**src/rtl/nios_system_sysid_pkg.sv**
```systemverilog
// Shared types and constants for the system-ID checker: FSM states, word addresses
// and counter widths.
package nios_system_sysid_pkg;

  typedef enum logic [2:0] {
    ST_RD_ID  = 3'd0,
    ST_WT_ID  = 3'd1,
    ST_RD_TS  = 3'd2,
    ST_WT_TS  = 3'd3,
    ST_CHECK  = 3'd4,
    ST_DONE   = 3'd5,
    ST_FAIL   = 3'd6
  } sysid_state_e;

  localparam logic SYSID_ADDR_ID = 1'b0;
  localparam logic SYSID_ADDR_TS = 1'b1;

  // Latency shift register covers READ_LATENCY up to 3; timeout counter up to 65535.
  localparam int unsigned LAT_SR_W  = 3;
  localparam int unsigned TMO_CNT_W = 16;

  function automatic logic is_idle(input sysid_state_e s);
    return (s == ST_DONE) || (s == ST_FAIL);
  endfunction

endpackage

```
**src/rtl/nios_system_sysid_rd_timer.sv**
```systemverilog
// Per-read timing: delays the accept strobe by READ_LATENCY into a capture strobe and
// counts cycles since the read started, raising a timeout strobe at TIMEOUT.
module nios_system_sysid_rd_timer
  import nios_system_sysid_pkg::*;
#(
  parameter int unsigned READ_LATENCY = 0,
  parameter int unsigned TIMEOUT      = 255
) (
  input  logic clk_i,
  input  logic rst_i,
  input  logic run_i,
  input  logic clr_i,
  input  logic accept_i,
  output logic capture_o,
  output logic timeout_o
);

  localparam int unsigned LAT_IDX = (READ_LATENCY == 0) ? 0 : READ_LATENCY - 1;

  logic [LAT_SR_W-1:0]  lat_sr_q, lat_sr_d;
  logic [TMO_CNT_W-1:0] tmo_q, tmo_d;

  always_comb begin
    lat_sr_d = {lat_sr_q[LAT_SR_W-2:0], (READ_LATENCY != 0) && accept_i};
    tmo_d    = tmo_q;
    if (clr_i) begin
      lat_sr_d = '0;
      tmo_d    = '0;
    end else if (run_i) begin
      tmo_d = tmo_q + TMO_CNT_W'(1);
    end
  end

  always_ff @(posedge clk_i or posedge rst_i) begin
    if (rst_i) begin
      lat_sr_q <= '0;
      tmo_q    <= '0;
    end else begin
      lat_sr_q <= lat_sr_d;
      tmo_q    <= tmo_d;
    end
  end

  // A capture landing on the last allowed cycle beats the timeout.
  assign capture_o = (READ_LATENCY == 0) ? accept_i : lat_sr_q[LAT_IDX];
  assign timeout_o = run_i && !capture_o && (tmo_q == TMO_CNT_W'(TIMEOUT));

endmodule

```
**config.mk**
```make
export PLATFORM = ihp-sg13g2
export DESIGN_NAME = nios_system_sysid_rd_timer
export DESIGN_NICKNAME = d
export VERILOG_FILES = /design/src/rtl/nios_system_sysid_pkg.sv /design/src/rtl/nios_system_sysid_rd_timer.sv
export SDC_FILE = /design/constraint.sdc
export NUM_CORES = 1
export LEC_CHECK = 0
export BUFFER_PORTS_ARGS = -buffer_cell sg13g2_buf_2
export CELL_PAD_IN_SITES_DETAIL_PLACEMENT = 0
export CELL_PAD_IN_SITES_GLOBAL_PLACEMENT = 1
export CORE_AREA = 17 17 80 83
export CTS_BUF_LIST = sg13g2_buf_8
export DETAILED_ROUTE_END_ITERATION = 10
export DIE_AREA = 0 0 97 100
export PLACE_DENSITY = 0.7
export REMOVE_ABC_BUFFERS = 1
export SLEW_MARGIN = 20
export SYNTH_ARGS = -nofsm -noshare
export SYNTH_HDL_FRONTEND = slang
export SYNTH_SLANG_ARGS = --single-unit
```
**constraint.sdc**
```tcl
create_clock -name clk_i -period 1.3 [get_ports clk_i]
set_input_delay 0.325 -clock clk_i [delete_from_list [all_inputs] [get_ports clk_i]]
set_output_delay 0.325 -clock clk_i [all_outputs]
set_load 0.05 [all_outputs]
```
[Yosys cells after proc, flatten, opt, wreduce, memory -nomap -nowiden]
Index checks and enable logic that the tools add are counted.
Storage, ports and cells
  register bits: 16
  bits of input ports: 5
Cells by class
  muxes and demuxes: 2
  equal/unequal tests: 1
  reduce and logical (&&, ||, !) cells: 4
  add/sub/neg operators: 1
Operators with widths (number)
  $mux 16: 2
  $add 16x1->16 const B: 1
  $eq 16x8->1 const B: 1
  $logic_and 1x1->1: 2
  $reduce_bool 2->1: 1
  $logic_not 1->1: 1

[Logic depth before layout (Yosys ltp)]
Gate-level depths: netlist of the first run.
  depth in word-level cells: 3
  mapped depth: 5
  depth with buffers taken out: 4

[Least setup slack after synthesis of the first run]
OpenSTA, ideal clock, no wires.
  path kind: input -> output
  from: input run_i
  to: output timeout_o
  stages: 4
  slack: -0.047 ns
  data arrival time: 1.022 ns
  cells stage by stage: and4_1 -> buf_8 -> and3_2 -> and4_1
On the way
  word-level cells in the longest chain between the ends: 2
RTL lines
  start, declared: RTL line nios_system_sysid_rd_timer.sv:11  | input logic run_i,
  $logic_and 1x1->1 (2 in series): RTL line nios_system_sysid_rd_timer.sv:46  | assign timeout_o = run_i && !capture_o && (tmo_q == TMO_CNT_W'(TIMEOUT));
  end, declared: RTL line nios_system_sysid_rd_timer.sv:15  | output logic timeout_o
No other way between the ends.

[Worst setup path in the final report of the first run]
Ends and elaborated chain as after synthesis.

==> impl_metrics.ini, run 1 <==
[run_status]
status = completed

[timing]
setup_viol = 0
final_min_period_over_clock_period_pct = 95.5
fin_crit_ns = 1.24
hold_ws_ns = 0.329
worst_pin_slew_ns = 0.233
finalHoldViolations = 0
slew_violations = 0
slew_headroom_pct = 90.7
timing.fmax_mhz = 805
grt_setup_unrepaired = yes
drv_fanout = 0
clock_skew_ns = 0.00207

[floorplan]
nWellTaps = 0
design.core.area_um2 = 3770
start_util_pct = 39.1
die_height_um = 100
fp-row-count = 16
die_area_um2 = 9700
design.portCount = 7
fp.dieW_um = 97

[finish]
final_area_um2 = 1690
drive_gt1_share_pct = 17.5
post-route-util_pct = 44.8
seqCellArea_um2 = 793
nNetsFinal = 104
num_antenna_cells = 0
area_growth_pct = 14.5
top_register = tmo_q
multiInputGateArea_um2 = 633
reg_top3 = tmo_q (16)
filler_cell_count = 223
largest_reg_flops = 16

[routing]
wl_per_cell_um = 21.1
ant_nets = 0
drt-initial-drc-count = 26
finalWirelength_mm = 2.05
viasPerCell = 5.63
dr.pass1.iters = 3
wl_metal4_um = 21
metal3_length_um = 924
dr_total_vias = 546
metal2_length_mm = 1.10
drc_errors = 0

[grt]
gr-total-overflow = 0
grt_pass1_wl_mm = 3.51
grt_max_degree = 9
antenna_found_initial = 0
grt_pass1_vias = 595
grt_usage_pct = 3.52

[setup_path]
r2r-start = tmo_q[0]
critPathLaunchType = input port
crit_family = simple AND/OR/NAND/NOR gates
critPathBufInv = 2
crit_required_ns = 0.98
timing.critical_path.slowest_cell_delay_ns = 0.15
crit_path_frequent_cell = and4_1
critPathMaxFanout = 2
crit_chain = buf_2 -> and4_1 -> and3_2 -> and4_1 -> buf_8
rr_worst_depth = 6
r2r_slack_ns = 0.23
end_kind = output pin
rr_endpoint = tmo_q[6]
crit_type = in -> out
cpMaxStageDelayCell = and3_2
cp_data_arrival_time_ns = 0.92

[synth]
yosysMostFrequentCell = nor2_1
synth_comb_area_leader = simple AND/OR/NAND/NOR gates
synthTopCellsByArea = dfrbpq_1, xor2_1, nor2_1
ys_types = 18
synthSimpleGateAreaFrac_pct = 26.4
synthXorXnorAreaFrac_pct = 12.8
synth_area_leader_cell = dfrbpq_1
synth-compound-area-share_pct = 0
avgSynthCellArea_um2 = 18.2
synth-seq-cells = 16
synth-main-ff-cell = dfrbpq_1
ys_warn_count = 1
synth.yosys.seq_area_share_pct = 53.1
synth_top_area_share_pct = 53.1
netlist_instances = 81
synthMuxAreaShare_pct = 3.69
syn_area_um2 = 1480
synth_commonest_cells = nor2_1, dfrbpq_1, xor2_1

[placement]
post_dp_cell_area_um2 = 1540
port_buffers = 6
place_congestion = 0.458
dpl.hpwl_mm = 1.49

[power_and_ir_drop]
p_per_area_nw_per_um2 = 665
vdd_drop_max_v = 0.00648
p_leak_nw = 139

[min_path]
holdPathStages = 2
hold_end = tmo_q[6]
hp-class = reg -> reg
worstHoldStart = tmo_q[6]

[cts]
cts.htree.levels = 2
cts.path.max_buffers = 2
root_buffer = buf_8
clock-sinks = 16
ctsHoldBuffers = 0
cts_tree = built
clk_latency_ns = 0.14
clkTransAtPathRegs_ns = 0.02
cts-buffers-inserted = 5

[flow_run]
drv_cap = 0
[through the flow]
stage | power, mW | setup TNS, ns | setup slack (ns) | instances
4_1_cts | 1.13 | 0 | 0.0125 | 96
3_5_place_dp | 0.715 | -0.000893 | -0.000893 | 91
6_report | 1.12 | 0 | 0.0582 | 97
5_1_grt | 1.16 | -0.00721 | -0.00721 | 97
2_1_floorplan | 0.695 | -0.0838 | -0.0838 | 76
3_3_place_gp | 0.714 | -0.00210 | -0.00210 | 91
[layout make-up]
| cell class | instances | share of cell area, % |
|---|---|---|
| repair buffers | 16 | 8.37 |
| multi-input cells | 59 | 37.4 |
| clock buffers | 5 | 6.97 |
| inverters | 1 | 0.322 |
| flip-flops and latches | 16 | 46.9 |
[cell usage in the layout, fill, tap and decap left out, drive strengths merged]
| master | n |
|---|---|
| nor2b | 3 |
| nor2 | 17 |
| nand4 | 6 |
| and2 | 3 |
| xor2 | 10 |
| and4 | 4 |
| nor4 | 1 |
| mux2 | 3 |
| buf | 21 |
| nand3 | 3 |
| xnor2 | 3 |
| nand2 | 4 |
| and3 | 1 |
| nor3 | 1 |
| dfrbpq | 16 |
| inv | 1 |
[worst min-delay path: stages (launching register included)]
cell and delay, ns:
dfrbpq_2 0.18, xor2_1 0.08, nor2_1 0.03
[logic make-up (layout without fill, tap and decap cells)]
family / count (synthesis) / in the layout
buf+inv: 6 / 22
simple gates: 43 / 43
mux: 3 / 3
flops: 16 / 16
xor+xnor: 13 / 13
[where the power goes]
group | total [mW] | switching, mW | internal (mW)
clock | 0.413 | 0.131 | 0.282
combinational | 0.0309 | 0.0195 | 0.0114
sequential | 0.680 | 0.00351 | 0.676
total | 1.12 | 0.154 | 0.970
[repair_timing]
item / CTS / global route
setup endpoints to repair: 1 / 1
setup buffers: 0 / 1
pin swaps: 0 / 3
resized for setup: 1 / 6
[per-layer routing]
metal	track usage (%)	share of wire (%)	up-vias
Metal1	-	-	316
Metal5	0	0	-
Metal4	0	1.0	0
Metal3	5.73	45	2
Metal2	8.79	54	228
[worst max path at each step]
stage / from / cells past startpoint / to
2_1_floorplan: run_i / 3 / timeout_o
3_3_place_gp: run_i / 5 / timeout_o
3_5_place_dp: run_i / 5 / timeout_o
4_1_cts: run_i / 5 / timeout_o
5_1_grt: tmo_q[3] / 4 / timeout_o
6_report: run_i / 5 / timeout_o
Power figures use the tool's default switching activity.
==> run 2, diff against run 1 <==
--- a/config.mk
+++ b/config.mk
@@ -12,7 +12,7 @@
 export CTS_BUF_LIST = sg13g2_buf_8
 export DETAILED_ROUTE_END_ITERATION = 10
 export DIE_AREA = 0 0 97 100
-export PLACE_DENSITY = 0.7
+export PLACE_DENSITY = 0.67
 export REMOVE_ABC_BUFFERS = 1
 export SLEW_MARGIN = 20
 export SYNTH_ARGS = -nofsm -noshare
==> impl_metrics.ini, run 2 (synthesized netlist as in run 1, its figures left out) <==
[finish]
top_register = tmo_q
drive_gt1_share_pct = 18.6
num_antenna_cells = 0
multiInputGateArea_um2 = 633
seqCellArea_um2 = 791
nNetsFinal = 104
filler_cell_count = 223
layout_common_cells = nor2_1, dfrbpq_1, xor2_1
final_cells = 97
area_growth_pct = 17.1
final_common_cell = nor2_1
largest_reg_flops = 16
reg_top3 = tmo_q (16)

[routing]
viasPerCell = 5.74
dr_total_vias = 557
wl_metal4_um = 3
ant_nets = 0
metal2_length_mm = 1.21
drt-initial-drc-count = 18
wl_per_cell_um = 22.0
dr.pass1.iters = 2
drc_errors = 0
finalWirelength_mm = 2.14
metal3_length_um = 922

[setup_path]
cp_data_arrival_time_ns = 0.92
crit_required_ns = 0.98
critPathLaunchType = register
critPathMaxFanout = 3
end_kind = output pin
crit_type = reg -> out

[floorplan]
design.portCount = 7
start_util_pct = 39.1
fp.dieW_um = 97
die_height_um = 100
nWellTaps = 0
design.core.area_um2 = 3770
fp-row-count = 16
die_area_um2 = 9700

[grt]
antenna_found_initial = 0
use_metal3_pct = 5.66
gr-total-overflow = 0
grt_usage_pct = 3.77
globalRoutemetal2Util_pct = 10.1
grt_pass1_vias = 628
grt_pass1_wl_mm = 3.72
busiest_layer = Metal2
grt_max_degree = 9
metal4_usage_pct = 0

[timing]
grt_setup_unrepaired = no
setup_viol = 0
fin_ws_ns = 0.0595
clock_skew_ns = 0.00126
drv_fanout = 0
finalHoldViolations = 0
slew_headroom_pct = 93.8
setup_tns_ns = 0
fin_crit_ns = 1.24
timing.fmax_mhz = 806
worst_pin_slew_ns = 0.156
slew_violations = 0
final_min_period_over_clock_period_pct = 95.4
hold_ws_ns = 0.333

[placement]
placed_cells = 91
port_buffers = 6
dp_slack_ns = -0.00938
dpl.hpwl_mm = 1.61
place_congestion = 0.455

[power_and_ir_drop]
p_seq_share_pct = 60.2
pwr-share-comb_pct = 3.3
power_switching_mw = 0.154
clkPwrFrac_pct = 36.5
p_per_area_nw_per_um2 = 653
p_leak_nw = 137
cell_internal_pwr_mw = 0.975
vdd_drop_max_v = 0.00288
sw_frac_of_total_pct = 13.6

[cts]
cts.htree.levels = 2
clk_latency_ns = 0.14
clock-sinks = 16
root_buffer = buf_8
cts-buffers-inserted = 5
cts_tree = built
cts.path.max_buffers = 2
clkTransAtPathRegs_ns = 0.02

[flow_run]
drv_cap = 0

[min_path]
hp-class = reg -> reg

[run_status]
status = completed
run 2: cell count changes in the layout (fill, tap and decap cells not counted):
cell      delta
buf_1        -2
dfrbpq_1     +1
dfrbpq_2     -1
buf_2        +1
buf_16       +1
run 2: cell type report:
| type | count | share of cell area [%] |
|---|---|---|
| flip-flops and latches | 16 | 45.8 |
| multi-input cells | 59 | 36.6 |
| clock buffers | 5 | 6.82 |
| inverters | 1 | 0.315 |
| repair buffers | 16 | 10.5 |
run 2: final timing paths:
check,start,end,slack (ns),cells past startpoint
setup / recovery,tmo_q[5],timeout_o,0.06,4
hold / removal,tmo_q[6],tmo_q[6],0.33,2
setup reg to reg,tmo_q[0],tmo_q[6],0.19,6
hold reg to reg,tmo_q[6],tmo_q[6],0.33,2
max in group asynchronous,rst_i,tmo_q[4],0.58,3
min in group asynchronous,rst_i,tmo_q[7],0.51,2
run 2: power by group through the flow:
stage,logic (mW),registers (mW),clock network (mW)
2_1_floorplan,0.0123,0.682,0
3_3_place_gp,0.0315,0.683,0
3_5_place_dp,0.0327,0.683,0
4_1_cts,0.0329,0.678,0.422
5_1_grt,0.0413,0.680,0.448
6_report,0.0371,0.680,0.412
run 2: stage by stage:
stage | utilization [%] | total power, mW | cell area, µm²
final | 45.8 | 1.13 | 1730
after global routing | 45.8 | 1.17 | 1730
after CTS | 44.2 | 1.13 | 1670
after detailed placement | 41.0 | 0.716 | 1550
after global placement | 41.0 | 0.715 | 1550
after floorplan | - | 0.695 | 1420
run 2: critical path, cell delays in order, from the launching register on:
cell,delay [ns]
dfrbpq_1,0.20
and4_1,0.17
and3_2,0.16
and4_1,0.16
buf_8,0.10
run 2: what timing repair did:
item / CTS / global route
setup endpoints to repair: 1 / 1
hold buffers: 0 / 0
pin swaps: 0 / 2
setup buffers: 0 / 1
resized for setup: 1 / 7
run 2: routing by layer:
| layer | share of wire [%] | vias up |
|---|---|---|
| Metal5 | 0 | - |
| Metal4 | 0.14 | 0 |
| Metal3 | 43 | 2 |
| Metal2 | 57 | 239 |
| Metal1 | - | 316 |
==> run 3, diff against run 2 <==
--- a/config.mk
+++ b/config.mk
@@ -12,7 +12,7 @@
 export CTS_BUF_LIST = sg13g2_buf_8
 export DETAILED_ROUTE_END_ITERATION = 10
 export DIE_AREA = 0 0 97 100
-export PLACE_DENSITY = 0.67
+export PLACE_DENSITY = 0.74
 export REMOVE_ABC_BUFFERS = 1
 export SLEW_MARGIN = 20
 export SYNTH_ARGS = -nofsm -noshare
==> impl_metrics.ini, run 3 (synthesized netlist as in run 1, its figures left out) <==
[timing]
worst_pin_slew_ns = 0.227
drv_fanout = 0
fin_crit_ns = 1.27
slew_violations = 0
finalHoldViolations = 0
grt_setup_unrepaired = no
setup_viol = 0
slew_headroom_pct = 91.0
timing.fmax_mhz = 790
setup_tns_ns = 0
clock_skew_ns = 0.000893
final_min_period_over_clock_period_pct = 97.3

[cts]
clkTransAtPathRegs_ns = 0.02
cts.path.max_buffers = 2
cts-buffers-inserted = 5
clock-sinks = 16
cts_tree = built
ctsHoldBuffers = 0
clk_latency_ns = 0.13
root_buffer = buf_8
cts.htree.levels = 2

[setup_path]
end_kind = output pin
cp_data_arrival_time_ns = 0.94
critPathLaunchType = input port
cpMaxStageDelayCell = and4_1
critPathBufInv = 2
timing.critical_path.slowest_cell_delay_ns = 0.16
crit_chain = buf_8 -> and4_1 -> and3_2 -> and4_1 -> buf_8
crit_required_ns = 0.98
crit_type = in -> out
critPathMaxFanout = 2
crit_family = simple AND/OR/NAND/NOR gates

[routing]
finalWirelength_mm = 1.96
drt-initial-drc-count = 35
drc_errors = 0
dr_total_vias = 548
wl_per_cell_um = 20.2
ant_nets = 0
viasPerCell = 5.65
dr.pass1.iters = 4

[finish]
largest_reg_flops = 16
drive_gt1_share_pct = 14.4
final_cells = 97
filler_cell_count = 216
multiInputGateArea_um2 = 633
reg_top3 = tmo_q (16)
seqCellArea_um2 = 787
final_area_um2 = 1700
nNetsFinal = 104
num_antenna_cells = 0
layout_common_cells = nor2_1, dfrbpq_1, xor2_1, buf_1, buf_8
final_common_cell = nor2_1
area_growth_pct = 15.1
top_register = tmo_q
post-route-util_pct = 45.0

[floorplan]
design.portCount = 7
start_util_pct = 39.1
fp.dieW_um = 97
die_height_um = 100
fp-row-count = 16
design.core.area_um2 = 3770
nWellTaps = 0
die_area_um2 = 9700

[grt]
grt_pass1_wl_mm = 3.49
grt_usage_pct = 3.47
gr-total-overflow = 0
antenna_found_initial = 0
grt_pass1_vias = 609
grt_max_degree = 9

[placement]
port_buffers = 6
placed_cells = 91
place_congestion = 0.451
dpl.hpwl_mm = 1.50
post_dp_cell_area_um2 = 1540

[run_status]
status = completed

[power_and_ir_drop]
p_per_area_nw_per_um2 = 658
p_leak_nw = 139
vdd_drop_max_v = 0.00479

[min_path]
hp-class = reg -> reg

[flow_run]
drv_cap = 0
## run 3: cell count changes in the layout (fill, tap and decap cells not counted)
cell	previous run	this run
buf_2	6	4
buf_16	1	0
dfrbpq_1	12	14
buf_8	6	7
buf_1	8	10
dfrbpq_2	4	2
## run 3: final timing paths
path / cells after the start / start / slack [ns] / end
max in group asynchronous: 3 / rst_i / 0.62 / tmo_q[12]
min in group asynchronous: 3 / rst_i / 0.65 / tmo_q[4]
setup reg to reg: 6 / tmo_q[1] / 0.18 / tmo_q[15]
hold reg to reg: 2 / tmo_q[2] / 0.33 / tmo_q[2]
hold / removal: 2 / tmo_q[2] / 0.33 / tmo_q[2]
setup / recovery: 5 / run_i / 0.03 / timeout_o
## run 3: where the power goes
group | internal [mW] | total (mW) | switching (mW)
clock | 0.282 | 0.408 | 0.126
combinational | 0.0134 | 0.0327 | 0.0193
sequential | 0.675 | 0.679 | 0.00353
## run 3: through the flow
stage	setup WS (ns)	hold slack (ns)	power [mW]
2_1_floorplan	-0.0838	0.306	0.695
4_1_cts	0.0106	0.334	1.13
3_5_place_dp	-0.0153	0.322	0.715
5_1_grt	0.00838	0.361	1.16
3_3_place_gp	-0.00585	0.325	0.714
6_report	0.0347	0.330	1.12
## run 3: layout make-up
| class | count | share of cell area [%] |
|---|---|---|
| sequential | 16 | 46.3 |
| inverter | 1 | 0.320 |
| multi-input combinational | 59 | 37.2 |
| timing repair buffer | 16 | 9.18 |
| clock buffer | 5 | 6.94 |
## run 3: timing repair
item,4_1_cts,5_1_grt
hold endpoints to repair,0,0
setup buffers,0,1
cloned,0,0
endpoints found under the setup margin,1,1
gates resized for setup,2,3
## run 3: per-layer routing
metal | vias to the layer above | routed length, µm | track usage, %
Metal5 | - | 0 | 0
Metal4 | 0 | 5 | 0
Metal2 | 231 | 1060 | 8.58
Metal3 | 2 | 891 | 5.70
Metal1 | 315 | - | -
## run 3: tightest hold or removal path, cell delays in order, from the launching register on
cell	delay, ns
dfrbpq_1	0.18
xor2_1	0.08
nor2_1	0.03
